This run uses the ASAP7 PDK with modified .lib files. The gates' delay, capacitance and power values were changed, so the results differ from those of the original ASAP7. The other PDK files (.lef, .gds, wire RC) are unchanged.

$ cat src/rtl/alu_cmd_issuer_pkg.sv
// Shared definitions for the ALU command issuer: op codes and FSM states.
package alu_cmd_issuer_pkg;

  localparam logic [3:0] OP_ADD  = 4'd0;
  localparam logic [3:0] OP_SUB  = 4'd1;
  localparam logic [3:0] OP_AND  = 4'd2;
  localparam logic [3:0] OP_OR   = 4'd3;
  localparam logic [3:0] OP_SLL  = 4'd4;
  localparam logic [3:0] OP_SRL  = 4'd5;
  localparam logic [3:0] OP_SRA  = 4'd6;
  localparam logic [3:0] OP_GT   = 4'd7;
  localparam logic [3:0] OP_LT   = 4'd8;
  localparam logic [3:0] OP_LAST = OP_LT;

  typedef enum logic [1:0] {
    ST_IDLE = 2'd0,
    ST_EXEC = 2'd1,
    ST_RESP = 2'd2
  } state_e;

  // Codes above OP_LAST have no ALU meaning.
  function automatic logic op_is_illegal(input logic [3:0] op);
    return op > OP_LAST;
  endfunction

endpackage

$ cat src/rtl/alu_cmd_issuer_alu.sv
// Combinational 32-bit ALU. Overflow is only meaningful for add/sub.
module alu_cmd_issuer_alu
  import alu_cmd_issuer_pkg::*;
(
  input  logic [3:0]  op_i,
  input  logic [31:0] a_i,
  input  logic [31:0] b_i,
  input  logic [4:0]  shamt_i,
  output logic [31:0] result_o,
  output logic        overflow_o
);

  logic [31:0] sum, diff;

  assign sum  = a_i + b_i;
  assign diff = a_i - b_i;

  // Select the result for the requested operation; unknown codes yield 0.
  always_comb begin
    result_o   = '0;
    overflow_o = 1'b0;
    case (op_i)
      OP_ADD: begin
        result_o   = sum;
        overflow_o = (a_i[31] == b_i[31]) && (sum[31] != a_i[31]);
      end
      OP_SUB: begin
        result_o   = diff;
        overflow_o = (a_i[31] != b_i[31]) && (diff[31] != a_i[31]);
      end
      OP_AND:  result_o = a_i & b_i;
      OP_OR:   result_o = a_i | b_i;
      OP_SLL:  result_o = a_i << shamt_i;
      OP_SRL:  result_o = a_i >> shamt_i;
      OP_SRA:  result_o = $unsigned($signed(a_i) >>> shamt_i);
      OP_GT:   result_o = {31'd0, $signed(a_i) > $signed(b_i)};
      OP_LT:   result_o = {31'd0, $signed(a_i) < $signed(b_i)};
      default: result_o = '0;
    endcase
  end

endmodule

$ cat src/rtl/alu_cmd_issuer.sv
// Command front end for the ALU: accepts one op, runs it from registered
// operands, holds the response until consumed. Tracks sticky overflow and
// a count of delivered responses.
module alu_cmd_issuer
  import alu_cmd_issuer_pkg::*;
#(
  parameter int DATA_W = 32,
  parameter int CNT_W  = 16
) (
  input  logic              clk,
  input  logic              rst,
  input  logic              cmd_valid,
  output logic              cmd_ready,
  input  logic [3:0]        cmd_op,
  input  logic [DATA_W-1:0] cmd_a,
  input  logic [DATA_W-1:0] cmd_b,
  input  logic [4:0]        cmd_shamt,
  output logic              rsp_valid,
  input  logic              rsp_ready,
  output logic [DATA_W-1:0] rsp_result,
  output logic              rsp_overflow,
  output logic              rsp_illegal,
  input  logic              clr_sticky,
  output logic              sticky_ovf,
  output logic [CNT_W-1:0]  op_count
);

  state_e            state_q, state_d;
  logic [3:0]        op_q;
  logic [DATA_W-1:0] a_q, b_q;
  logic [4:0]        shamt_q;
  logic [DATA_W-1:0] res_q, res_d;
  logic              ovf_q, ovf_d;
  logic              ill_q, ill_d;
  logic              sticky_q, sticky_d;
  logic [CNT_W-1:0]  cnt_q, cnt_d;

  logic              accept, capture, deliver;
  logic [DATA_W-1:0] alu_res;
  logic              alu_ovf;
  logic              cap_ill, cap_ovf;

  // Ready is withheld while reset is asserted, even though state already reads IDLE.
  assign cmd_ready = (state_q == ST_IDLE) && !rst;
  assign rsp_valid = (state_q == ST_RESP);
  assign accept    = cmd_valid && cmd_ready;
  assign deliver   = rsp_valid && rsp_ready;

  // ALU sees only the registered operands, never the live command bus.
  alu_cmd_issuer_alu u_alu (
    .op_i       (op_q),
    .a_i        (a_q),
    .b_i        (b_q),
    .shamt_i    (shamt_q),
    .result_o   (alu_res),
    .overflow_o (alu_ovf)
  );

  assign cap_ill = op_is_illegal(op_q);
  assign cap_ovf = ((op_q == OP_ADD) || (op_q == OP_SUB)) && alu_ovf;

  // Next-state logic: one cycle in EXEC, hold RESP until the consumer takes it.
  always_comb begin
    state_d = state_q;
    capture = 1'b0;
    case (state_q)
      ST_IDLE: if (accept) state_d = ST_EXEC;
      ST_EXEC: begin
        capture = 1'b1;
        state_d = ST_RESP;
      end
      ST_RESP: if (deliver) state_d = ST_IDLE;
      default: state_d = ST_IDLE;
    endcase
  end

  // Response, sticky and counter next values; a set of sticky beats a clear.
  always_comb begin
    res_d    = res_q;
    ovf_d    = ovf_q;
    ill_d    = ill_q;
    sticky_d = sticky_q && !clr_sticky;
    cnt_d    = cnt_q;
    if (capture) begin
      res_d = cap_ill ? '0 : alu_res;
      ovf_d = cap_ovf;
      ill_d = cap_ill;
      if (cap_ovf) sticky_d = 1'b1;
    end
    if (deliver) cnt_d = cnt_q + 1'b1;
  end

  // State and response registers.
  always_ff @(posedge clk or posedge rst) begin
    if (rst) begin
      state_q  <= ST_IDLE;
      res_q    <= '0;
      ovf_q    <= 1'b0;
      ill_q    <= 1'b0;
      sticky_q <= 1'b0;
      cnt_q    <= '0;
    end else begin
      state_q  <= state_d;
      res_q    <= res_d;
      ovf_q    <= ovf_d;
      ill_q    <= ill_d;
      sticky_q <= sticky_d;
      cnt_q    <= cnt_d;
    end
  end

  // Operand registers load only on an accepted command.
  always_ff @(posedge clk or posedge rst) begin
    if (rst) begin
      op_q    <= '0;
      a_q     <= '0;
      b_q     <= '0;
      shamt_q <= '0;
    end else if (accept) begin
      op_q    <= cmd_op;
      a_q     <= cmd_a;
      b_q     <= cmd_b;
      shamt_q <= cmd_shamt;
    end
  end

  assign rsp_result   = res_q;
  assign rsp_overflow = ovf_q;
  assign rsp_illegal  = ill_q;
  assign sticky_ovf   = sticky_q;
  assign op_count     = cnt_q;

endmodule

$ cat config.mk
export PLATFORM = asap7
export DESIGN_NAME = alu_cmd_issuer
export DESIGN_NICKNAME = d
export VERILOG_FILES = /design/src/rtl/alu_cmd_issuer_pkg.sv /design/src/rtl/alu_cmd_issuer_alu.sv /design/src/rtl/alu_cmd_issuer.sv
export SDC_FILE = /design/constraint.sdc
export NUM_CORES = 1
export LEC_CHECK = 0
export ABC_CLOCK_PERIOD_IN_PS = 414
export BUFFER_PORTS_ARGS = -buffer_cell BUFx4_ASAP7_75t_R
export CELL_PAD_IN_SITES_DETAIL_PLACEMENT = 2
export CELL_PAD_IN_SITES_GLOBAL_PLACEMENT = 2
export CORE_MARGIN = 2
export CORE_UTILIZATION = 36
export CORNER = TC
export DETAILED_ROUTE_END_ITERATION = 10
export GPL_TIMING_DRIVEN = 0
export MAX_ROUTING_LAYER = M5
export PLACE_DENSITY_LB_ADDON = 0.1
export SLEW_MARGIN = 40
export SYNTH_ARGS = -nofsm -noshare
export SYNTH_HDL_FRONTEND = slang
export SYNTH_HIERARCHICAL = 1
export SYNTH_MINIMUM_KEEP_SIZE = 0
export SYNTH_SLANG_ARGS = --single-unit
export TC_NLDM_LIB_FILES = /design/modified/asap7sc7p5t_AO_RVT_TT_nldm_211120.lib /design/modified/asap7sc7p5t_INVBUF_RVT_TT_nldm_220122.lib /design/modified/asap7sc7p5t_OA_RVT_TT_nldm_211120.lib /design/modified/asap7sc7p5t_SIMPLE_RVT_TT_nldm_211120.lib /design/modified/asap7sc7p5t_SEQ_RVT_TT_nldm_220123.lib
$ cat constraint.sdc
# times in ps, capacitances in fF
create_clock -name clk -period 414 [get_ports clk]
set_input_delay 62.1 -clock clk [delete_from_list [all_inputs] [get_ports clk]]
set_output_delay 62.1 -clock clk [all_outputs]
set_load 1 [all_outputs]
$ cat asap7_excerpts/config.mk
# Excerpt of asap7/config.mk
# A value set with ?= is a default, which the design's own settings replace.
export DONT_USE_CELLS          = *x1p*_ASAP7* *xp*_ASAP7*
export DONT_USE_CELLS          += SDF* ICG*
export IO_PLACER_H             ?= M4
export IO_PLACER_V             ?= M5
export MIN_ROUTING_LAYER       ?= M2
export MIN_CLK_ROUTING_LAYER   ?= M4
export MAX_ROUTING_LAYER       ?= M7
$ cat asap7_excerpts/tech.lef
# Excerpt of asap7/lef/asap7_tech_1x_201209.lef
LAYER M2
  TYPE ROUTING ;
  DIRECTION HORIZONTAL ;
  WIDTH 0.018 ;
  PITCH 0.045 0.036 ;
END M2
LAYER M3
  TYPE ROUTING ;
  DIRECTION VERTICAL ;
  PITCH 0.036 ;
  WIDTH 0.018 ;
END M3
LAYER M4
  TYPE ROUTING ;
  DIRECTION HORIZONTAL ;
  PITCH 0.048 ;
  WIDTH 0.024 ;
END M4
LAYER M5
  TYPE ROUTING ;
  DIRECTION VERTICAL ;
  PITCH 0.048 ;
  WIDTH 0.024 ;
END M5
LAYER M6
  TYPE ROUTING ;
  DIRECTION HORIZONTAL ;
  PITCH 0.064 ;
  WIDTH 0.032 ;
END M6
LAYER M7
  TYPE ROUTING ;
  DIRECTION VERTICAL ;
  PITCH 0.064 ;
  WIDTH 0.032 ;
  TYPE ROUTING ;
  DIRECTION VERTICAL ;
END M7
# Excerpt of asap7/lef/asap7sc7p5t_28_R_1x_220121a.lef
SITE asap7sc7p5t
  CLASS CORE ;
  SIZE 0.054 BY 0.270 ;
END asap7sc7p5t
$ cat asap7_excerpts/setRC.tcl
# Excerpt of asap7/setRC.tcl
# Resistance in kohm and capacitance in fF, per um of wire. Final timing uses extracted values instead.
set_layer_rc -layer M2 -resistance 4.62311E-02 -capacitance 1.84542E-01
set_layer_rc -layer M3 -resistance 3.63251E-02 -capacitance 1.53955E-01
set_layer_rc -layer M4 -resistance 2.03083E-02 -capacitance 1.89434E-01
set_layer_rc -layer M5 -resistance 1.93005E-02 -capacitance 1.71593E-01
set_layer_rc -layer M6 -resistance 1.18619E-02 -capacitance 1.76146E-01
set_layer_rc -layer M7 -resistance 1.25311E-02 -capacitance 1.47030E-01
set_wire_rc -signal -resistance 3.23151E-02 -capacitance 1.73323E-01
set_wire_rc -clock -resistance 5.13971E-02 -capacitance 1.44549E-01
$ cat asap7_excerpts/modified/cells.lib
/* modified .lib: these are not the original PDK's values */
/* An excerpt, not the whole library; the values are the modified ones that the flow read. It holds,
   for a selection of cell families, the type with the most instances after synthesis (run 1). Some
   cells of the worst setup path after synthesis (run 1) are included. Some of that path's arcs have
   their delay table, with only the index points near the path's slews and loads. Where several
   tables fit an arc's edges, the slowest sets its delay; tables that set no delay on this path are
   left out. Further tables are examples, with their first few index points only. All files have the
   units and conditions of the first. Other cells, attributes and tables are omitted. */
/* /design/modified/asap7sc7p5t_AO_RVT_TT_nldm_211120.lib (modified) */
library (asap7sc7p5t_AO_RVT_TT_nldm_211120) {
  delay_model : table_lookup;
  capacitive_load_unit (1,ff);
  leakage_power_unit : "1pW";
  time_unit : "1ps";
  voltage_unit : "1V";
  nom_voltage : 0.7;
  lu_table_template (delay_template_7x7_x1) {
    variable_1 : input_net_transition;
    variable_2 : total_output_net_capacitance;
  }
  power_lut_template (power_template_7x7_x1) {
    variable_1 : input_transition_time;
    variable_2 : total_output_net_capacitance;
  }
  cell (AO21x1_ASAP7_75t_R) {
    area : 0.08748;
    leakage_power () {
      value : 97.0664;
    }
    pin (Y) {
      direction : output;
      function : "(A1 * A2) + (B)";
      internal_power () {
        related_pin : "B";
        when : "(!A1 * !A2)";
        rise_power (power_template_7x7_x1) {
          index_1 ("5, 10");
          index_2 ("0.72, 1.44");
          values ( \
            "0.100061, 0.104075", \
            "0.0959429, 0.0997296" \
          );
        }
      }
    }
    pin (A1) {
      direction : input;
      capacitance : 0.43926;
      rise_capacitance : 0.43926;
      fall_capacitance : 0.432508;
    }
    pin (A2) {
      direction : input;
      capacitance : 0.450316;
      rise_capacitance : 0.450316;
      fall_capacitance : 0.449992;
    }
    pin (B) {
      direction : input;
      capacitance : 0.450882;
      rise_capacitance : 0.445963;
      fall_capacitance : 0.450882;
    }
  }
  cell (AO32x1_ASAP7_75t_R) {
    area : 0.11664;
    pin (Y) {
      direction : output;
      function : "(A1 * A2 * A3) + (B1 * B2)";
      timing () {
        related_pin : "B1";
        timing_sense : positive_unate;
        timing_type : combinational;
        when : "(A1 * A2 * !A3 * B2)";
        cell_rise (delay_template_7x7_x1) {
          index_1 ("5, 10");
          index_2 ("0.72, 1.44");
          values ( \
            "22.3586, 26.2383", \
            "23.9095, 27.7877" \
          );
        }
      }
    }
    pin (A1) {
      direction : input;
      capacitance : 0.396895;
      rise_capacitance : 0.393824;
      fall_capacitance : 0.396895;
    }
    pin (A2) {
      direction : input;
      capacitance : 0.329329;
      rise_capacitance : 0.329329;
      fall_capacitance : 0.326414;
    }
    pin (A3) {
      direction : input;
      capacitance : 0.367608;
      rise_capacitance : 0.367608;
      fall_capacitance : 0.36423;
    }
    pin (B1) {
      direction : input;
      capacitance : 0.35001;
      rise_capacitance : 0.35001;
      fall_capacitance : 0.349999;
    }
    pin (B2) {
      direction : input;
      capacitance : 0.316895;
      rise_capacitance : 0.316895;
      fall_capacitance : 0.312424;
    }
  }
}
/* /design/modified/asap7sc7p5t_INVBUF_RVT_TT_nldm_220122.lib (modified) */
library (asap7sc7p5t_INVBUF_RVT_TT_nldm_211120) {
  lu_table_template (delay_template_7x7_x1) {
    variable_1 : input_net_transition;
    variable_2 : total_output_net_capacitance;
  }
  cell (BUFx2_ASAP7_75t_R) {
    area : 0.0729;
    leakage_power () {
      value : 109.141;
    }
    pin (Y) {
      direction : output;
      function : "A";
    }
    pin (A) {
      direction : input;
      capacitance : 0.528936;
      rise_capacitance : 0.528936;
      fall_capacitance : 0.528888;
    }
  }
  cell (BUFx3_ASAP7_75t_R) {
    area : 0.08748;
    pin (Y) {
      direction : output;
      function : "A";
      timing () {
        related_pin : "A";
        timing_sense : positive_unate;
        timing_type : combinational;
        cell_rise (delay_template_7x7_x1) {
          index_1 ("10, 20, 40");
          index_2 ("5.76, 11.52");
          values ( \
            "27.5173, 36.6637", \
            "31.2748, 40.323", \
            "37.5022, 46.6645" \
          );
        }
      }
    }
    pin (A) {
      direction : input;
      capacitance : 0.623294;
      rise_capacitance : 0.623294;
      fall_capacitance : 0.62327;
    }
  }
  cell (INVx1_ASAP7_75t_R) {
    area : 0.04374;
    leakage_power () {
      value : 33.7648;
    }
    pin (Y) {
      direction : output;
      function : "!A";
      timing () {
        related_pin : "A";
        timing_sense : negative_unate;
        timing_type : combinational;
        cell_rise (delay_template_7x7_x1) {
          index_1 ("5, 10, 20, 40, 80");
          index_2 ("0.72, 1.44");
          values ( \
            "4.62779, 6.59364", \
            "5.82857, 7.78265", \
            "7.76744, 10.23", \
            "10.5122, 13.8681", \
            "14.1261, 18.8426" \
          );
        }
      }
    }
    pin (A) {
      direction : input;
      capacitance : 0.576533;
      rise_capacitance : 0.576533;
      fall_capacitance : 0.576272;
    }
  }
}
/* /design/modified/asap7sc7p5t_OA_RVT_TT_nldm_211120.lib (modified) */
library (asap7sc7p5t_OA_RVT_TT_nldm_211120) {
  lu_table_template (delay_template_7x7_x1) {
    variable_1 : input_net_transition;
    variable_2 : total_output_net_capacitance;
  }
  power_lut_template (power_template_7x7_x1) {
    variable_1 : input_transition_time;
    variable_2 : total_output_net_capacitance;
  }
  cell (OA21x2_ASAP7_75t_R) {
    area : 0.10206;
    leakage_power () {
      value : 90.6892;
    }
    pin (Y) {
      direction : output;
      function : "(A1 * B) + (A2 * B)";
      timing () {
        related_pin : "A1";
        timing_sense : positive_unate;
        timing_type : combinational;
        cell_fall (delay_template_7x7_x1) {
          index_1 ("10, 20");
          index_2 ("1.44, 2.88, 5.76");
          values ( \
            "18.8376, 21.4452, 25.7536", \
            "20.7303, 23.3348, 27.6458" \
          );
        }
      }
      internal_power () {
        related_pin : "B";
        when : "(!A1 * A2)";
        rise_power (power_template_7x7_x1) {
          index_1 ("5, 10");
          index_2 ("1.44, 2.88");
          values ( \
            "0.185363, 0.19432", \
            "0.181411, 0.190098" \
          );
        }
      }
    }
    pin (A1) {
      direction : input;
      capacitance : 0.604606;
      rise_capacitance : 0.596388;
      fall_capacitance : 0.604606;
    }
    pin (A2) {
      direction : input;
      capacitance : 0.637531;
      rise_capacitance : 0.636477;
      fall_capacitance : 0.637531;
    }
    pin (B) {
      direction : input;
      capacitance : 0.624193;
      rise_capacitance : 0.624193;
      fall_capacitance : 0.615971;
    }
  }
}
/* /design/modified/asap7sc7p5t_SIMPLE_RVT_TT_nldm_211120.lib (modified) */
library (asap7sc7p5t_SIMPLE_RVT_TT_nldm_211120) {
  lu_table_template (delay_template_7x7_x1) {
    variable_1 : input_net_transition;
    variable_2 : total_output_net_capacitance;
  }
  cell (AND2x2_ASAP7_75t_R) {
    area : 0.08748;
    leakage_power () {
      value : 101.854;
    }
    pin (Y) {
      direction : output;
      function : "(A * B)";
      timing () {
        related_pin : "A";
        timing_sense : positive_unate;
        timing_type : combinational;
        cell_fall (delay_template_7x7_x1) {
          index_1 ("5, 10, 20");
          index_2 ("1.44, 2.88, 5.76");
          values ( \
            "21.9911, 25.4363, 31.2861", \
            "23.8975, 27.4491, 33.2147", \
            "27.9616, 31.3847, 37.1894" \
          );
        }
      }
    }
    pin (A) {
      direction : input;
      capacitance : 0.41566;
      rise_capacitance : 0.41566;
      fall_capacitance : 0.404289;
    }
    pin (B) {
      direction : input;
      capacitance : 0.452637;
      rise_capacitance : 0.452381;
      fall_capacitance : 0.452637;
    }
  }
  cell (FAx1_ASAP7_75t_R) {
    area : 0.20412;
    pin (CON) {
      direction : output;
      function : "(!A * !B) + (!A * !CI) + (!B * !CI)";
      timing () {
        related_pin : "CI";
        timing_sense : negative_unate;
        timing_type : combinational;
        when : "(!A * B)";
        cell_rise (delay_template_7x7_x1) {
          index_1 ("10, 20, 40");
          index_2 ("0.72, 1.44");
          values ( \
            "18.2658, 23.5486", \
            "21.0122, 26.3743", \
            "26.8293, 32.3813" \
          );
        }
      }
    }
    pin (SN) {
      direction : output;
      function : "(A * B * !CI) + (A * !B * CI) + (!A * B * CI) + (!A * !B * !CI)";
    }
    pin (A) {
      direction : input;
      capacitance : 1.69907;
      rise_capacitance : 1.69566;
      fall_capacitance : 1.69907;
    }
    pin (B) {
      direction : input;
      capacitance : 1.85694;
      rise_capacitance : 1.85615;
      fall_capacitance : 1.85694;
    }
    pin (CI) {
      direction : input;
      capacitance : 1.38985;
      rise_capacitance : 1.38784;
      fall_capacitance : 1.38985;
    }
  }
  cell (MAJx2_ASAP7_75t_R) {
    area : 0.13122;
    leakage_power () {
      value : 117.985;
    }
    pin (Y) {
      direction : output;
      function : "(A * B) + (A * C) + (B * C)";
    }
    pin (A) {
      direction : input;
      capacitance : 0.555785;
      rise_capacitance : 0.555446;
      fall_capacitance : 0.555785;
    }
    pin (B) {
      direction : input;
      capacitance : 1.04877;
      rise_capacitance : 1.04046;
      fall_capacitance : 1.04877;
    }
    pin (C) {
      direction : input;
      capacitance : 0.891879;
      rise_capacitance : 0.891879;
      fall_capacitance : 0.891106;
    }
  }
  cell (NAND2x1_ASAP7_75t_R) {
    area : 0.08748;
    leakage_power () {
      value : 68.4266;
    }
    pin (Y) {
      direction : output;
      function : "(!A) + (!B)";
      timing () {
        related_pin : "A";
        timing_sense : negative_unate;
        timing_type : combinational;
        cell_rise (delay_template_7x7_x1) {
          index_1 ("5, 10, 20");
          index_2 ("0.72, 1.44");
          values ( \
            "9.02808, 11.6069", \
            "10.5205, 13.184", \
            "13.7031, 16.3164" \
          );
        }
      }
    }
    pin (A) {
      direction : input;
      capacitance : 0.772343;
      rise_capacitance : 0.772343;
      fall_capacitance : 0.744097;
    }
    pin (B) {
      direction : input;
      capacitance : 0.772458;
      rise_capacitance : 0.771298;
      fall_capacitance : 0.772458;
    }
  }
  cell (NOR2x1_ASAP7_75t_R) {
    area : 0.08748;
    leakage_power () {
      value : 77.139;
    }
    pin (Y) {
      direction : output;
      function : "(!A * !B)";
      timing () {
        related_pin : "A";
        timing_sense : negative_unate;
        timing_type : combinational;
        cell_rise (delay_template_7x7_x1) {
          index_1 ("5, 10, 20");
          index_2 ("0.72, 1.44, 2.88");
          values ( \
            "10.0658, 13.1087, 19.1032", \
            "11.6966, 14.7635, 20.7891", \
            "14.2857, 17.6984, 23.7564" \
          );
        }
      }
    }
    pin (A) {
      direction : input;
      capacitance : 0.951292;
      rise_capacitance : 0.915556;
      fall_capacitance : 0.951292;
    }
    pin (B) {
      direction : input;
      capacitance : 0.966321;
      rise_capacitance : 0.966321;
      fall_capacitance : 0.963974;
    }
  }
  cell (OR2x2_ASAP7_75t_R) {
    area : 0.08748;
    leakage_power () {
      value : 120.149;
    }
    pin (Y) {
      direction : output;
      function : "(A) + (B)";
      timing () {
        related_pin : "A";
        timing_sense : positive_unate;
        timing_type : combinational;
        cell_rise (delay_template_7x7_x1) {
          index_1 ("5, 10, 20");
          index_2 ("1.44, 2.88");
          values ( \
            "14.2045, 16.7946", \
            "15.5589, 18.1612", \
            "18.1441, 20.7128" \
          );
        }
      }
    }
    pin (A) {
      direction : input;
      capacitance : 0.385105;
      rise_capacitance : 0.376548;
      fall_capacitance : 0.385105;
    }
    pin (B) {
      direction : input;
      capacitance : 0.395781;
      rise_capacitance : 0.395781;
      fall_capacitance : 0.394865;
    }
  }
  cell (TIEHIx1_ASAP7_75t_R) {
    area : 0.04374;
    leakage_power () {
      value : 0.482258;
    }
    pin (H) {
      direction : output;
      function : "1";
    }
  }
  cell (XNOR2x2_ASAP7_75t_R) {
    area : 0.16038;
    leakage_power () {
      value : 175.037;
    }
    pin (Y) {
      direction : output;
      function : "(A * B) + (!A * !B)";
      timing () {
        related_pin : "B";
        timing_sense : negative_unate;
        timing_type : combinational;
        when : "!A";
        cell_fall (delay_template_7x7_x1) {
          index_1 ("20, 40, 80");
          index_2 ("2.88, 5.76");
          values ( \
            "40.6265, 46.387", \
            "44.4277, 50.1836", \
            "49.8627, 55.6009" \
          );
        }
      }
    }
    pin (A) {
      direction : input;
      capacitance : 1.05047;
      rise_capacitance : 1.04586;
      fall_capacitance : 1.05047;
    }
    pin (B) {
      direction : input;
      capacitance : 1.01558;
      rise_capacitance : 1.01558;
      fall_capacitance : 0.902632;
    }
  }
}
/* /design/modified/asap7sc7p5t_SEQ_RVT_TT_nldm_220123.lib (modified) */
library (asap7sc7p5t_SEQ_RVT_TT_nldm_220123) {
  lu_table_template (delay_template_7x7) {
    variable_1 : input_net_transition;
    variable_2 : total_output_net_capacitance;
  }
  power_lut_template (passive_power_template_7x1) {
    variable_1 : input_transition_time;
  }
  cell (DFFASRHQNx1_ASAP7_75t_R) {
    area : 0.37908;
    leakage_power () {
      value : 239.501;
    }
    pin (QN) {
      direction : output;
      function : "IQN";
      timing () {
        related_pin : "CLK";
        timing_sense : non_unate;
        timing_type : rising_edge;
        cell_fall (delay_template_7x7) {
          index_1 ("5, 10");
          index_2 ("0.72, 1.44");
          values ( \
            "51.27, 56.9703", \
            "52.9472, 58.6607" \
          );
        }
      }
    }
    pin (CLK) {
      direction : input;
      capacitance : 0.444383;
      rise_capacitance : 0.444383;
      fall_capacitance : 0.442652;
      internal_power () {
        when : "(!D * !RESETN * !SETN * !QN)";
        rise_power (passive_power_template_7x1) {
          index_1 ("5, 10, 20");
          values ( \
            "0.461934, 0.456907, 0.448464" \
          );
        }
      }
    }
    pin (D) {
      direction : input;
      capacitance : 0.539212;
      rise_capacitance : 0.539212;
      fall_capacitance : 0.536405;
    }
    pin (RESETN) {
      direction : input;
      capacitance : 0.710198;
      rise_capacitance : 0.710198;
      fall_capacitance : 0.707831;
    }
    pin (SETN) {
      direction : input;
      capacitance : 1.03627;
      rise_capacitance : 1.03415;
      fall_capacitance : 1.03627;
    }
    ff (IQN,IQNN) {
      clear : "!SETN";
      clocked_on : "CLK";
      next_state : "!D";
      preset : "!RESETN";
    }
  }
}
Results with the modified .lib:
=== Yosys cells after proc, flatten, opt, wreduce, memory -nomap -nowiden ===
Cells that the tools add are included.

* Eq/ne operators: 16
* Magnitude comparators: 3
* Add/sub/neg operators: 3
* Shift-type cells: 3
* Reductions and logical operators: 13
* Mux-type cells: 9
* Divide/modulo/power cells: 0
* Bitwise logic cells: 2
* Multipliers: 0

{| class="wikitable"
|+ Operators with widths
! operator !! count
|-
| 32-bit case mux with 9 select lines || 1
|-
| 32-bit adder || 1
|-
| 32-bit bitwise AND || 1
|-
| 32-bit > comparator || 1
|-
| 32-bit < comparator || 1
|-
| 32-bit two-way mux || 1
|-
| 32-bit bitwise OR || 1
|-
| 32-bit by 5-bit << shifter with 32-bit output || 1
|-
| 32-bit by 5-bit >> shifter with 32-bit output || 1
|-
| 32-bit by 5-bit >>> shifter with 32-bit output || 1
|-
| 32-bit subtractor || 1
|-
| 16-bit by 1-bit adder with 16-bit output, second input constant || 1
|-
| 4-bit by 3-bit equality test with 1-bit output, second input constant || 4
|-
| 4-bit by 2-bit equality test with 1-bit output, second input constant || 2
|-
| 1-bit logical AND || 7
|-
| 2-bit case mux with 3 select lines || 1
|-
| 4-bit by 1-bit equality test with 1-bit output, second input constant || 1
|-
| 4-bit equality test, second input constant || 1
|-
| 4-bit > comparator, second input constant || 1
|-
| 4-bit logical NOT || 1
|-
| 2-bit two-way mux || 2
|-
| 1-bit two-way mux || 3
|-
| 1-bit != test || 3
|-
| 2-bit by 1-bit equality test with 1-bit output, second input constant || 1
|-
| other kinds (9) || 10
|}

* Register bits after elaboration: 126
* Latch bits: 0
* RAM bits: 0
* Bits in read-only memories: 0
* Memories: 0

=== Longest topological paths before layout ===
Gate-level depths: netlist (run 1).

* Word-level depth: 7
* Gate-level depth with buffers: 18

=== Modules after synthesis ===
The synthesis (run 1) kept the hierarchy.

{| class="wikitable"
|+ Modules (own cells, without submodules)
! module !! instances !! cells each !! sequential area each (µm²) !! area an instance (µm²)
|-
| alu_cmd_issuer_alu || 1 || 1,417 || 0.000 || 143.540
|-
| alu_cmd_issuer || 1 || 541 || 47.764 || 81.517
|}

=== Least setup slack after synthesis (run 1) ===
No wires, ideal clock.

* Path type: reg2reg
* From: register a_q[10]
* To: register res_q[31], in the netlist rsp_result[31]
* Slack: -50.6 ps
* Path buffers: 3
* Cell stages (with the launch flop): 19
* Library setup time: 18.3 ps
* Data arrival time: 446.2 ps
* Cell sequence: DFFASRHQNx1 INVx1 BUFx3 XNOR2x2 AND2x2 AND2x2 OA211x2 OA211x2 OA21x2 AO21x1 BUFx3 FAx1 INVx1 AO32x1 AOI211x1 OA211x2 OAI21x1 AO22x1 BUFx2

* Cells in the longest elaborated chain, start to end: 3

{| class="wikitable"
|+ Ends and longest elaborated chain
! element !! line !! source
|-
| start: declaration || alu_cmd_issuer.sv:30 || <nowiki>logic [DATA_W-1:0] a_q, b_q;</nowiki>
|-
| start signal: assignment || alu_cmd_issuer.sv:121 || <nowiki>a_q <= cmd_a;</nowiki>
|-
| 32-bit subtractor (tied with other cells) || alu_cmd_issuer_alu.sv:16 || <nowiki>assign diff = a_i - b_i;</nowiki>
|-
| 32-bit case mux with 9 select lines (*) || alu_cmd_issuer_alu.sv:22 || <nowiki>case (op_i)</nowiki>
|-
| named net alu_res[31] || alu_cmd_issuer.sv:39 || <nowiki>logic [DATA_W-1:0] alu_res;</nowiki>
|-
| 32-bit two-way mux (*) || alu_cmd_issuer.sv:85 || <nowiki>res_d = cap_ill ? '0 : alu_res;</nowiki>
|-
| end signal: assignment || alu_cmd_issuer.sv:104 || <nowiki>res_q <= res_d;</nowiki>
|-
| end: declaration || alu_cmd_issuer.sv:32 || <nowiki>logic [DATA_W-1:0] res_q, res_d;</nowiki>
|}

The timed path passes the listed nets; every way through them passes the cells marked *.
A chain may end at the register's enable or synchronous reset.

=== Worst setup path after layout (run 1) ===
* From: register a_q[5]
* To: register res_q[31], in the netlist rsp_result[31]

The elaborated chain is that of the path after synthesis.

=== Cells and area after synthesis (run 1), for the excerpt's cell types ===
{| class="wikitable"
|+ Cells by type
! library cell !! count !! total area (µm²)
|-
| INVx1 || 232 || 10.148
|-
| AO21x1 || 217 || 18.983
|-
| BUFx2 || 180 || 13.122
|-
| OA21x2 || 168 || 17.146
|-
| DFFASRHQNx1 || 126 || 47.764
|-
| AND2x2 || 125 || 10.935
|-
| OR2x2 || 113 || 9.885
|-
| NOR2x1 || 79 || 6.911
|-
| NAND2x1 || 76 || 6.648
|-
| MAJx2 || 51 || 6.692
|-
| XNOR2x2 || 35 || 5.613
|-
| BUFx3 || 15 || 1.312
|-
| AO32x1 || 11 || 1.283
|-
| FAx1 || 3 || 0.612
|-
| TIEHIx1 || 1 || 0.044
|-
| types not in the excerpt (27) || 526 || 67.957
|-
| total || 1,958 || 225.057
|}

=== Worst setup path after synthesis (run 1), arc by arc ===
No wires, ideal clock.

* Path type: reg2reg
* Launch clock arrival: 0.0 ps

{| class="wikitable"
|+ Arc by arc
! library cell !! timing arc !! transitions !! input slew (ps) !! fanout !! load (fF) !! cell delay (ps) !! arrival at the output (ps)
|-
| DFFASRHQNx1 || CLK->QN || rise->fall || 0.0 || 1 || 0.58 || 48.5 || 48.5
|-
| INVx1 || A->Y || fall->rise || 19.5 || 2 || 1.22 || 9.4 || 57.8
|-
| BUFx3 || A->Y || rise->rise || 10.8 || 10 || 6.04 || 28.2 || 86.1
|-
| XNOR2x2 || B->Y || rise->fall || 25.3 || 5 || 3.17 || 42.2 || 128.3
|-
| AND2x2 || A->Y || fall->fall || 17.3 || 2 || 0.84 || 25.4 || 153.7
|-
| AND2x2 || A->Y || fall->fall || 8.9 || 1 || 0.43 || 21.0 || 174.7
|-
| OA211x2 || C->Y || fall->fall || 7.5 || 2 || 1.48 || 28.5 || 203.2
|-
| OA211x2 || A1->Y || fall->fall || 11.8 || 2 || 0.99 || 24.1 || 227.2
|-
| OA21x2 || A1->Y || fall->fall || 10.5 || 4 || 2.36 || 20.6 || 247.8
|-
| AO21x1 || A1->Y || fall->fall || 10.8 || 1 || 0.62 || 20.6 || 268.4
|-
| BUFx3 || A->Y || fall->fall || 9.1 || 3 || 2.93 || 23.6 || 292.0
|-
| FAx1 || CI->CON || fall->rise || 13.2 || 2 || 1.05 || 21.6 || 313.6
|-
| FAx1 || CON->SN || rise->fall || 36.0 || 1 || 0.58 || 15.0 || 328.6
|-
| INVx1 || A->Y || fall->rise || 21.9 || 1 || 0.35 || 6.7 || 335.3
|-
| AO32x1 || B1->Y || rise->rise || 6.9 || 1 || 0.68 || 22.8 || 358.1
|-
| AOI211x1 || B->Y || rise->fall || 13.5 || 1 || 0.43 || 9.8 || 367.9
|-
| OA211x2 || C->Y || fall->fall || 19.6 || 1 || 1.36 || 31.3 || 399.2
|-
| OAI21x1 || B->Y || fall->rise || 11.5 || 1 || 0.33 || 5.3 || 404.5
|-
| AO22x1 || B2->Y || rise->rise || 13.7 || 1 || 0.53 || 21.7 || 426.3
|-
| BUFx2 || A->Y || rise->rise || 11.0 || 1 || 0.54 || 20.0 || 446.2
|}

* Data arrival time: 446.2 ps
* Data required time: 395.7 ps
* Slack: -50.6 ps

Results with the modified .lib:
==> results.md, run 1 <==
- Mean area per synthesized cell: 0.115 µm²
- Slew margin rel.: 0.609
- Final setup TNS: -668 ps
- First-pass GRT wire length: 12700 µm
- Flip-flop and latch count after synthesis: 126
- Synthesized netlist cell count: 1958
- Maximum level of the CTS H-tree: 4
- Max Slew Vio Count: 0
- Compound-gate portion of the synthesized area: 0.380
- Post-synthesis to final-layout area growth: 21.8%
- Synth area leaders: DFFASRHQNx1, AO21x1, OA21x2
- Clock tree from TritonCTS: done
- Count of warnings emitted by yosys: 33
- Floorplan die height: 29.0 µm
- Via count: 21200
- GR M2 Demand/Resource: 0.285
- TritonCTS Sinks: 126
- Buffering stage count on the worst path with inverters included: 3
- Place WS: -87.2 ps
- Parity-gate share of the synthesized area counting xor and xnor cells: 0.0483
- Final global-route overflow total: 0
- Static leakage power: 169 nW
- Most used routing layer in global routing: M2
- Cell family contributing the most delay on the critical path: compound AO/OA/AOI/OAI gates
- Data arrival, critical path: 533 ps
- GRT M3 Usage: 0.263
- Weighted congestion reported at the end of routability-driven placement: 0.762
- Synthesized cell area: 225 µm²
- Setup slack after layout: -49.0 ps
- Placeable core region: 620 µm²
- Peak VDD IR: 3.91 mV
- Distinct cell type count of the synthesized netlist: 42
- Initial detailed-routing violation count: 584
- Number of setup violations in the final report: 27
- Number of port buffers: 130
- Total Routing Usage GR: 0.165
- Skew final: 31.6 ps
- Post-route cell area: 274 µm²
- Root buffer cell: BUFx8
- Unrepaired setup endpoints after global routing: yes
- Cell mode on critical path: OA211x2
- Initial DRT Pass Iterations: 5
- Portion of the post-synthesis area used by sequential elements: 0.212
- Number of buffers on the longest clock path: 2
- Result of the run: finished with violations
- Cell with the largest stage delay on the worst path: DFFASRHQNx1
- Synth area leader: DFFASRHQNx1
- Power density of the placed cells: 15800 nW/µm²
- Number of global-route vias before repair: 19100
- Slew @ Worst Pin: 125 ps
- Layout fillers: 4171
- Clock network latency to the later pin of the worst-skew pair: 117 ps
- Crit Path Max Fanout: 7
- Total power consumption of the routed design: 4.33 mW
- # DRC: 0
- Post-route antenna net violation count: 0
- Final critical path time including I/O delays and setup: 463 ps
- Share of cells above drive strength 1: 0.509
- Antenna diode count: 0
- Fraction of the mapped netlist area in simple logic gates: 0.214
- Die footprint: 841 µm²
- Maximum number of pins on one net before global-route repair: 50
- Final worst path period share: 1.12
- DPL Wire Length: 7280 µm
- Data required time at the worst endpoint: 484 ps
- M4 global-route usage: 0.0428
- Number of top-level design ports: 131
- Most used standard cell by instance count after synthesis: INVx1
- Kind of critical path: reg2reg
- Most numerous cell types in the synthesized netlist: INVx1, AO21x1, BUFx2
- Final hold violation count: 0
- # Max-Cap Violations: 0
- Area share of the largest cell type after synthesis: 0.212
- Effective utilization at floorplan: 0.363
- Crit start category: register
- Number of vias per cell after detailed routing: 8.24
- Longest individual stage delay on the worst path: 53 ps
- Horiz. Die Dim: 29.0 µm
- Post-synthesis async set-or-reset flop share: 1.00
- Max Clk Rate: 2160 MHz
- Placed inst area: 250 µm²
- Crit path capture type: register
- Detailed-route wire length per cell: 3.56 µm
- Cells along the critical path: INVx1 > BUFx6f > AO21x1 > AO22x1 > OA211x2 > OA211x2 > OA21x2 > AO21x2 > FAx1 > INVx1 > AO32x1 > AOI211x1 > OA211x2 > OAI21x1 > AO22x2
- Primary FF master, synth: DFFASRHQNx1
- Synthesized-area fraction occupied by adder cells: 0.0325
- Failing checks: setup timing
- Fin nets: 2457
- Combinational family with the most area after synthesis: compound AO/OA/AOI/OAI gates
- Path type of the worst min-delay path: in2reg
- Site row count: 92
- Final routed wirelength across all metal layers: 9170 µm
- Number of buffers added by the clock tree synthesis step: 17
- Reg clk slew, reported paths: 17 ps
state kept, by name, summed over array words and instances (netlist names):
name	cells
a_q	32
b_q	32
rsp_result	32
op_count	16
shamt_q	5
op_q	4
state_q	2
rsp_illegal	1
rsp_overflow	1
sticky_ovf	1
cell families after synthesis:
logic type,after synthesis
buffers and inverters,432
adders and majority gates,54
and+or+nand+nor,538
AOI/OAI and AO/OA,740
other,1
xor gates and xnor gates,67
DFF,126
placed cells by master, fill, tap and decap left out, types with 11 or more instances in the layout:
master	count
AND2x2	121
AND3x1	37
AO21x1	204
AO21x2	13
AO221x1	59
AO22x1	33
AO32x1	11
AOI211x1	21
AOI21x1	26
BUFx16f	16
BUFx2	196
BUFx3	116
BUFx4	130
BUFx6f	26
DFFASRHQNx1	126
INVx1	200
INVx2	27
MAJx2	51
NAND2x1	72
NOR2x1	71
OA211x2	88
OA21x2	168
OA22x2	15
OAI21x1	27
OAI22x1	30
OR2x2	113
OR3x1	50
OR4x1	35
TIEHIx1	126
XNOR2x2	35
XOR2x2	24
per-stage QoR:
stage | util | hold slack (ps) | instances
after floorplan | - | 53.3 | 2083
after global placement | 0.403 | 55.8 | 2397
after detailed placement | 0.404 | 56.0 | 2399
after CTS | 0.431 | 3.72 | 2519
after global routing | 0.442 | 1.47 | 2573
final | 0.442 | 3.88 | 2573
per-layer routing:
metal | vias up | wire, µm
M3 | 1230 | 4520
M6 | 0 | 0
M7 | - | 0
M2 | 12300 | 3550
M5 | 0 | 209
M4 | 146 | 899
M1 | 7541 | -
tightest hold or removal path, delay by kind of cell:
family / cells / cell delay [ps]
simple gates: 1 / 17
compound gates: 1 / 11
buf+inv: 2 / 45
where the power goes:
part | total [mW] | switching, mW | internal [mW]
combinational | 3.00 | 1.45 | 1.55
sequential | 0.849 | 0.0429 | 0.806
clock | 0.486 | 0.201 | 0.286
total | 4.33 | 1.69 | 2.64
area by class of cell:
cell class,instances,area (µm²),share of cell area
plain buffers,163,13.6,0.0497
multi-input cells,1399,153,0.559
repair buffers,311,29.4,0.107
clock buffers,19,5.55,0.0203
well taps,184,5.37,0.0196
inverters,232,10.7,0.0391
tie cells,126,5.51,0.0201
clock inverters,13,2.90,0.0106
flip-flops and latches,126,47.8,0.174
final timing paths:
| check | startpoint | slack, ps | cells after the start | endpoint |
|---|---|---|---|---|
| min | cmd_a[3] | 4 | 4 | a_q[3]$_DFFE_PP0P_ |
| max in group asynchronous | rst | 285 | 5 | b_q[1]$_DFFE_PP0P_ |
| min in group asynchronous | rst | 21 | 4 | b_q[22]$_DFFE_PP0P_ |
| max reg2reg | a_q[5]$_DFFE_PP0P_ | -49 | 15 | rsp_result[31]$_DFFE_PP0P_ |
| max | a_q[5]$_DFFE_PP0P_ | -49 | 15 | rsp_result[31]$_DFFE_PP0P_ |
| min reg2reg | rsp_illegal$_DFFE_PP0P_ | 55 | 1 | rsp_illegal$_DFFE_PP0P_ |
repair_timing:
item	4_1_cts	5_1_grt
setup endpoints to repair	34	34
pin swaps	57	63
cloned	0	1
setup buffers	35	67
hold buffers	76	1
resized for setup	61	90
hold endpoints to repair	105	1
(Power assumes the default switching activity.)
==> run 2, diff against run 1 <==
--- a/config.mk
+++ b/config.mk
@@ -10,5 +10,4 @@
 export CELL_PAD_IN_SITES_DETAIL_PLACEMENT = 2
 export CELL_PAD_IN_SITES_GLOBAL_PLACEMENT = 2
-export CORE_MARGIN = 2
 export CORE_UTILIZATION = 36
 export CORNER = TC
==> constraint.sdc (replaced) <==
# times in ps, capacitances in fF
create_clock -name clk -period 414 [get_ports clk]
set_input_delay 41.4 -clock clk [delete_from_list [all_inputs] [get_ports clk]]
set_output_delay 41.4 -clock clk [all_outputs]
set_load 1 [all_outputs]
Results with the modified .lib:
==> run 2 against run 1 <==
The flow still finishes with violations (setup timing). Critical path depth stayed put. Hold slack got worse by 1.6 ps. Core utilization grew 0.52 points. Die area fell by 13%. Worst setup slack gained 32 ps. Maximum frequency is 7.3% higher. Combinational power barely moved. Design area increased by 1.2%. Critical endpoint unchanged. Highest routed layer unchanged.
==> results.md, run 2 (synthesis results as in run 1) <==
- Result of the run: finished with violations
- Failing checks: setup timing
- Length of routed wiring on M2: 3490 µm
- Power density of the placed cells: 15600 nW/µm²
- Share of cells above drive strength 1: 0.513
- Cell with the largest stage delay on the worst path: DFFASRHQNx1
- Fin nets: 2508
- Post-route antenna net violation count: 0
- Crit path capture type: register
- Placed instance count: 2399
- Worst setup path startpoint: a_q[3]$_DFFE_PP0P_
- Slew @ Worst Pin: 119 ps
- Capture point of the worst reg-to-reg path: rsp_result[31]$_DFFE_PP0P_
- Area occupied by registers: 47.8 µm²
- Floorplan die height: 27.0 µm
- # Max-Cap Violations: 0
- Max Slew Vio Count: 0
- Unrepaired setup endpoints after global routing: yes
- Reg clk slew, reported paths: 18 ps
- Routed length on M4: 914 µm
- Crit Path Max Fanout: 5
- # DRC: 0
- Maximum number of pins on one net before global-route repair: 52
- Final global-route overflow total: 0
- Buffering stage count on the worst path with inverters included: 2
- M3 WL: 4690 µm
- Reg-to-reg critical path startpoint: a_q[3]$_DFFE_PP0P_
- Cells along the critical path: INVx2 > XNOR2x2 > OA211x2 > OA31x2 > OA211x2 > OA211x2 > OA21x2 > AO21x2 > FAx1 > INVx1 > AO32x1 > AOI211x1 > OA211x2 > OAI21x1 > AO22x1
- Site row count: 92
- Commonest cells after routing, fill and taps aside: BUFx2, AO21x1, INVx1
- Total power consumption of the routed design: 4.32 mW
- Setup slack after layout: -17.4 ps
- Final critical path time including I/O delays and setup: 431 ps
- Via count: 21600
- DPL Wire Length: 7190 µm
- Slew margin rel.: 0.629
- Number of buffers on the longest clock path: 2
- Peak VDD IR: 3.95 mV
- R2R Setup Slk: -17 ps
- Number of buffers added by the clock tree synthesis step: 17
- Setup crit end: rsp_result[31]$_DFFE_PP0P_
- Total Routing Usage GR: 0.191
- Cell mode on critical path: OA211x2
- Final worst path period share: 1.04
- Weighted congestion reported at the end of routability-driven placement: 0.747
- Effective utilization at floorplan: 0.363
- Horiz. Die Dim: 27.0 µm
- Number of vias per cell after detailed routing: 8.24
- Number of setup violations in the final report: 7
- Post-synthesis to final-layout area growth: 23.2%
- Layout fillers: 4198
- Final setup TNS: -52.0 ps
- Initial detailed-routing violation count: 436
- Total stage count of the critical path: 15
- Die footprint: 729 µm²
- Data arrival, critical path: 521 ps
- Crit start category: register
- Number of global-route vias before repair: 19600
- Path type of the worst min-delay path: in2reg
- Detailed-route wire length per cell: 3.52 µm
- Filler-free cell count of the finished design: 2624
- TritonCTS Sinks: 126
- Root buffer cell: BUFx8
- Clock network latency to the later pin of the worst-skew pair: 117 ps
- Antenna diode count: 0
- Number of port buffers: 130
- Data required time at the worst endpoint: 503 ps
- Clock tree from TritonCTS: done
- Final hold violation count: 0
- Skew final: 29.1 ps
- Max Clk Rate: 2320 MHz
- Final routed wirelength across all metal layers: 9230 µm
- Static leakage power: 170 nW
- Longest individual stage delay on the worst path: 58 ps
- Cell family contributing the most delay on the critical path: compound AO/OA/AOI/OAI gates
- Worst reg-to-reg path cell count: 15
- Kind of critical path: reg2reg
- Area of the multi-input gates: 153 µm²
- Placeable core region: 620 µm²
- First-pass GRT wire length: 12800 µm
- Maximum level of the CTS H-tree: 4
- Most common library cell in the layout ignoring fill and taps: BUFx2
- Number of top-level design ports: 131
- Initial DRT Pass Iterations: 4
[run 2: cell count changes in the layout (fill, tap and decap cells not counted), sizes merged]
cell / previous run / this run
BUF: 493 / 543
CKINVDC: 7 / 10
INV: 238 / 236
[run 2: what timing repair did]
action | in CTS | in global routing
pin swaps | 51 | 38
endpoints found under the hold margin | 104 | 9
gates cloned | 0 | 1
hold buffers | 148 | 9
endpoints found under the setup margin | 34 | 32
resized for setup | 57 | 65
setup buffers | 25 | 44
[run 2: how the worst min path moves through the flow]
stage                            startpoint                       to  slack, ps  cells past startpoint
finish                         cmd_shamt[3]   shamt_q[3]$_DFFE_PP0P_          2                      5
global route                   cmd_shamt[3]   shamt_q[3]$_DFFE_PP0P_        0.7                      5
CTS                               cmd_op[3]      op_q[3]$_DFFE_PP0P_        0.5                      4
detailed placement  rsp_illegal$_DFFE_PP0P_  rsp_illegal$_DFFE_PP0P_         56                      1
global placement    rsp_illegal$_DFFE_PP0P_  rsp_illegal$_DFFE_PP0P_         56                      1
floorplan                        clr_sticky     sticky_ovf$_DFF_PP0_         51                      2
[run 2: area by class of cell]
cell class | count | share of cell area
repair buffers | 359 | 0.116
multi-input cells | 1399 | 0.551
clock buffers | 18 | 0.0199
tie cells | 126 | 0.0199
well taps | 184 | 0.0193
flip-flops and latches | 126 | 0.172
plain buffers | 166 | 0.0495
clock inverters | 14 | 0.0132
inverters | 232 | 0.0384
[run 2: worst register-to-register path, stage delays in order, from the launching register on]
cell and delay (ps):
DFFASRHQNx1 58, INVx2 12, XNOR2x2 41, OA211x2 30, OA31x2 26, OA211x2 28, OA211x2 26, OA21x2 23
AO21x2 31, FAx1 44, INVx1 8, AO32x1 24, AOI211x1 11, OA211x2 31, OAI21x1 7, AO22x1 24
[run 2: per-stage QoR]
stage | hold WS (ps) | setup slack [ps] | area (µm²) | utilization
finish | 2.32 | -17.4 | 277 | 0.447
global route | 0.722 | -26.4 | 277 | 0.447
CTS | 0.476 | -46.6 | 272 | 0.439
global placement | 55.7 | -101 | 250 | 0.403
detailed placement | 56.4 | -83.3 | 250 | 0.404
floorplan | 50.7 | -40.4 | 231 | -
[run 2: where the power goes]
part           internal [mW]  switching [mW]  leakage [nW]  total, mW
Clock                  0.289           0.207          8.38      0.496
Combinational           1.52            1.45           143       2.97
Sequential             0.805          0.0438          18.5      0.849
Total                   2.62            1.70           170       4.32
[run 2: metal layers]
metal	track usage	part of all wire
M4	0.0479	0.099
M7	-	0
M6	-	0
M2	0.327	0.38
M3	0.315	0.51
M5	0.0187	0.015
==> run 3, diff against run 2 <==
CELL_PAD_IN_SITES_DETAIL_PLACEMENT = 0   (was 2)
Results with the modified .lib:
==> run 3 against run 2 <==
The flow still finishes with violations (setup timing). Final cell count grew 0.23%. Worst setup slack got worse by 28 ps. Clock power is 2% higher. Critical path depth unchanged. First-iteration DRC count increased by 18%. Wire length fell by 7.7%. Critical path type unchanged. Highest routed layer unchanged.
==> results.md, run 3 (synthesis results as in run 1) <==
- Number of cells on the worst hold path: 5
- Failing checks: setup timing
- Most common library cell in the layout ignoring fill and taps: BUFx2
- Placeable core region: 620 µm²
- Final critical path time including I/O delays and setup: 459 ps
- # Max-Cap Violations: 0
- Post-route cell area: 280 µm²
- Longest individual stage delay on the worst path: 60 ps
- Power density of the placed cells: 15500 nW/µm²
- Weighted congestion reported at the end of routability-driven placement: 0.747
- Number of buffers added by the clock tree synthesis step: 17
- Result of the run: finished with violations
- Switch Pwr: 1.67 mW
- Placed inst area: 250 µm²
- DPL Wire Length: 6800 µm
- Data required time at the worst endpoint: 485 ps
- Effective utilization at floorplan: 0.363
- Antenna diode count: 0
- Hold Slack: 2.58 ps
- Path type of the worst min-delay path: in2reg
- Max Clk Rate: 2180 MHz
- Number of buffers on the longest clock path: 2
- Data arrival, critical path: 530 ps
- Maximum number of pins on one net before global-route repair: 52
- Root buffer cell: BUFx8
- Worst hold path startpoint: cmd_b[1]
- Cell mode on critical path: OA211x2
- Cells along the critical path: INVx2 > XNOR2x2 > OA211x2 > OA31x2 > OA211x2 > OA211x2 > OA21x2 > AO21x2 > FAx1 > INVx1 > AO32x1 > AOI211x1 > OA211x2 > OAI21x1 > AO22x1
- Number of port buffers: 130
- Fin nets: 2514
- Worst reg-to-reg path cell count: 15
- Die footprint: 729 µm²
- Part of the power in combinational logic: 0.688
- Capture point of the worst reg-to-reg path: rsp_result[31]$_DFFE_PP0P_
- Maximum level of the CTS H-tree: 4
- Share of total power in the clock network: 0.117
- Number of setup violations in the final report: 23
- Reg-to-reg critical path startpoint: b_q[3]$_DFFE_PP0P_
- Clock network latency to the later pin of the worst-skew pair: 118 ps
- Switch share: 0.386
- Number of vias per cell after detailed routing: 8.11
- Initial DRT Pass Iterations: 4
- Horiz. Die Dim: 27.0 µm
- First-pass GRT wire length: 11900 µm
- Slew @ Worst Pin: 116 ps
- Max Slew Vio Count: 0
- GRT M3 Usage: 0.276
- Post-route antenna net violation count: 0
- Detailed-route wire length per cell: 3.24 µm
- Final global-route overflow total: 0
- Share of cells above drive strength 1: 0.523
- Post-synthesis to final-layout area growth: 24.4%
- Final hold violation count: 0
- Clock tree from TritonCTS: done
- Slew margin rel.: 0.638
- Cell internal power dissipation: 2.66 mW
- Static leakage power: 174 nW
- Unrepaired setup endpoints after global routing: yes
- TritonCTS Sinks: 126
- Reg clk slew, reported paths: 18 ps
- Sink of the worst hold path: b_q[1]$_DFFE_PP0P_
- # DRC: 0
- Utilization after layout: 0.452
- Initial detailed-routing violation count: 513
- M4 global-route usage: 0.0477
- Crit Path Max Fanout: 4
- Site row count: 92
- Layout fillers: 3439
- Via count: 21300
- Crit path capture type: register
- Worst setup path startpoint: b_q[3]$_DFFE_PP0P_
- Number of global-route vias before repair: 18500
- Number of top-level design ports: 131
- Skew final: 31.2 ps
- GR M2 Demand/Resource: 0.315
- Final worst path period share: 1.11
- Peak VDD IR: 3.50 mV
- Commonest cells after routing, fill and taps aside: BUFx2, AO21x1, INVx1
- Most used routing layer in global routing: M2
- Crit start category: register
- Total Routing Usage GR: 0.179
- Floorplan die height: 27.0 µm
- Area occupied by registers: 47.8 µm²
- Kind of critical path: reg2reg
- Area of the multi-input gates: 153 µm²
- Sequential fraction of design power: 0.195
- Total power consumption of the routed design: 4.33 mW
- Setup slack after layout: -45.0 ps
- Final routed wirelength across all metal layers: 8520 µm
- Cell with the largest stage delay on the worst path: DFFASRHQNx1
- R2R Setup Slk: -45 ps
-- run 3: cell types whose count changed in the layout (fill, tap and decap cells not counted), sizes merged --
cell     change
CKINVDC      -2
BUF          +7
INV          +1
-- run 3: worst max-delay path by stage --
stage,end,cells past startpoint
floorplan,rsp_result[31]$_DFFE_PP0P_,18
global placement,cmd_ready,4
detailed placement,rsp_result[0]$_DFFE_PP0P_,17
CTS,rsp_result[31]$_DFFE_PP0P_,16
global route,rsp_result[31]$_DFFE_PP0P_,15
finish,rsp_result[31]$_DFFE_PP0P_,15
-- run 3: metrics by stage --
step                instances  TNS (ps)  setup WS [ps]
detailed placement       2399     -1163          -78.4
floorplan                2083      -103          -40.4
CTS                      2600      -720          -52.9
global placement         2397     -1169           -101
global route             2630      -581          -53.4
finish                   2630      -394          -45.0
-- run 3: power groups by stage --
stage	clock, mW	combinational, mW	sequential, mW
6_report	0.506	2.98	0.847
5_1_grt	0.529	3.07	0.852
4_1_cts	0.514	2.86	0.845
3_5_place_dp	0	2.76	0.858
3_3_place_gp	0	2.75	0.861
2_1_floorplan	0	2.24	0.856
-- run 3: layout make-up --
type | instances | area share
buffer | 145 | 0.0453
clock buffer | 19 | 0.0204
clock inverter | 13 | 0.0115
inverter | 232 | 0.0382
multi-input combinational | 1399 | 0.548
sequential | 126 | 0.171
tap | 184 | 0.0192
tie | 126 | 0.0197
timing repair buffer | 386 | 0.127
-- run 3: timing repair --
| action | in CTS | in global routing |
|---|---|---|
| cloned | 1 | 1 |
| hold endpoints to repair | 104 | 8 |
| hold buffers | 150 | 8 |
| pin swaps | 73 | 83 |
| setup endpoints to repair | 34 | 34 |
| setup buffers | 46 | 49 |
| resized for setup | 68 | 102 |
-- run 3: critical path: cells and delay by family (launching register included) --
family | cells | cell delay [ps]
AO/OA/AOI/OAI | 11 | 254
XOR/XNOR | 1 | 35
adder cells (fa/ha/maj) | 1 | 42
buffers and inverters | 2 | 18
flip-flops | 1 | 60
-- run 3: routing by layer --
| layer | routed length, µm | vias up |
|---|---|---|
| M1 | - | 7653 |
| M2 | 3290 | 12000 |
| M3 | 4070 | 1518 |
| M4 | 922 | 195 |
| M5 | 247 | 0 |
| M6 | 0 | 0 |
| M7 | 0 | - |
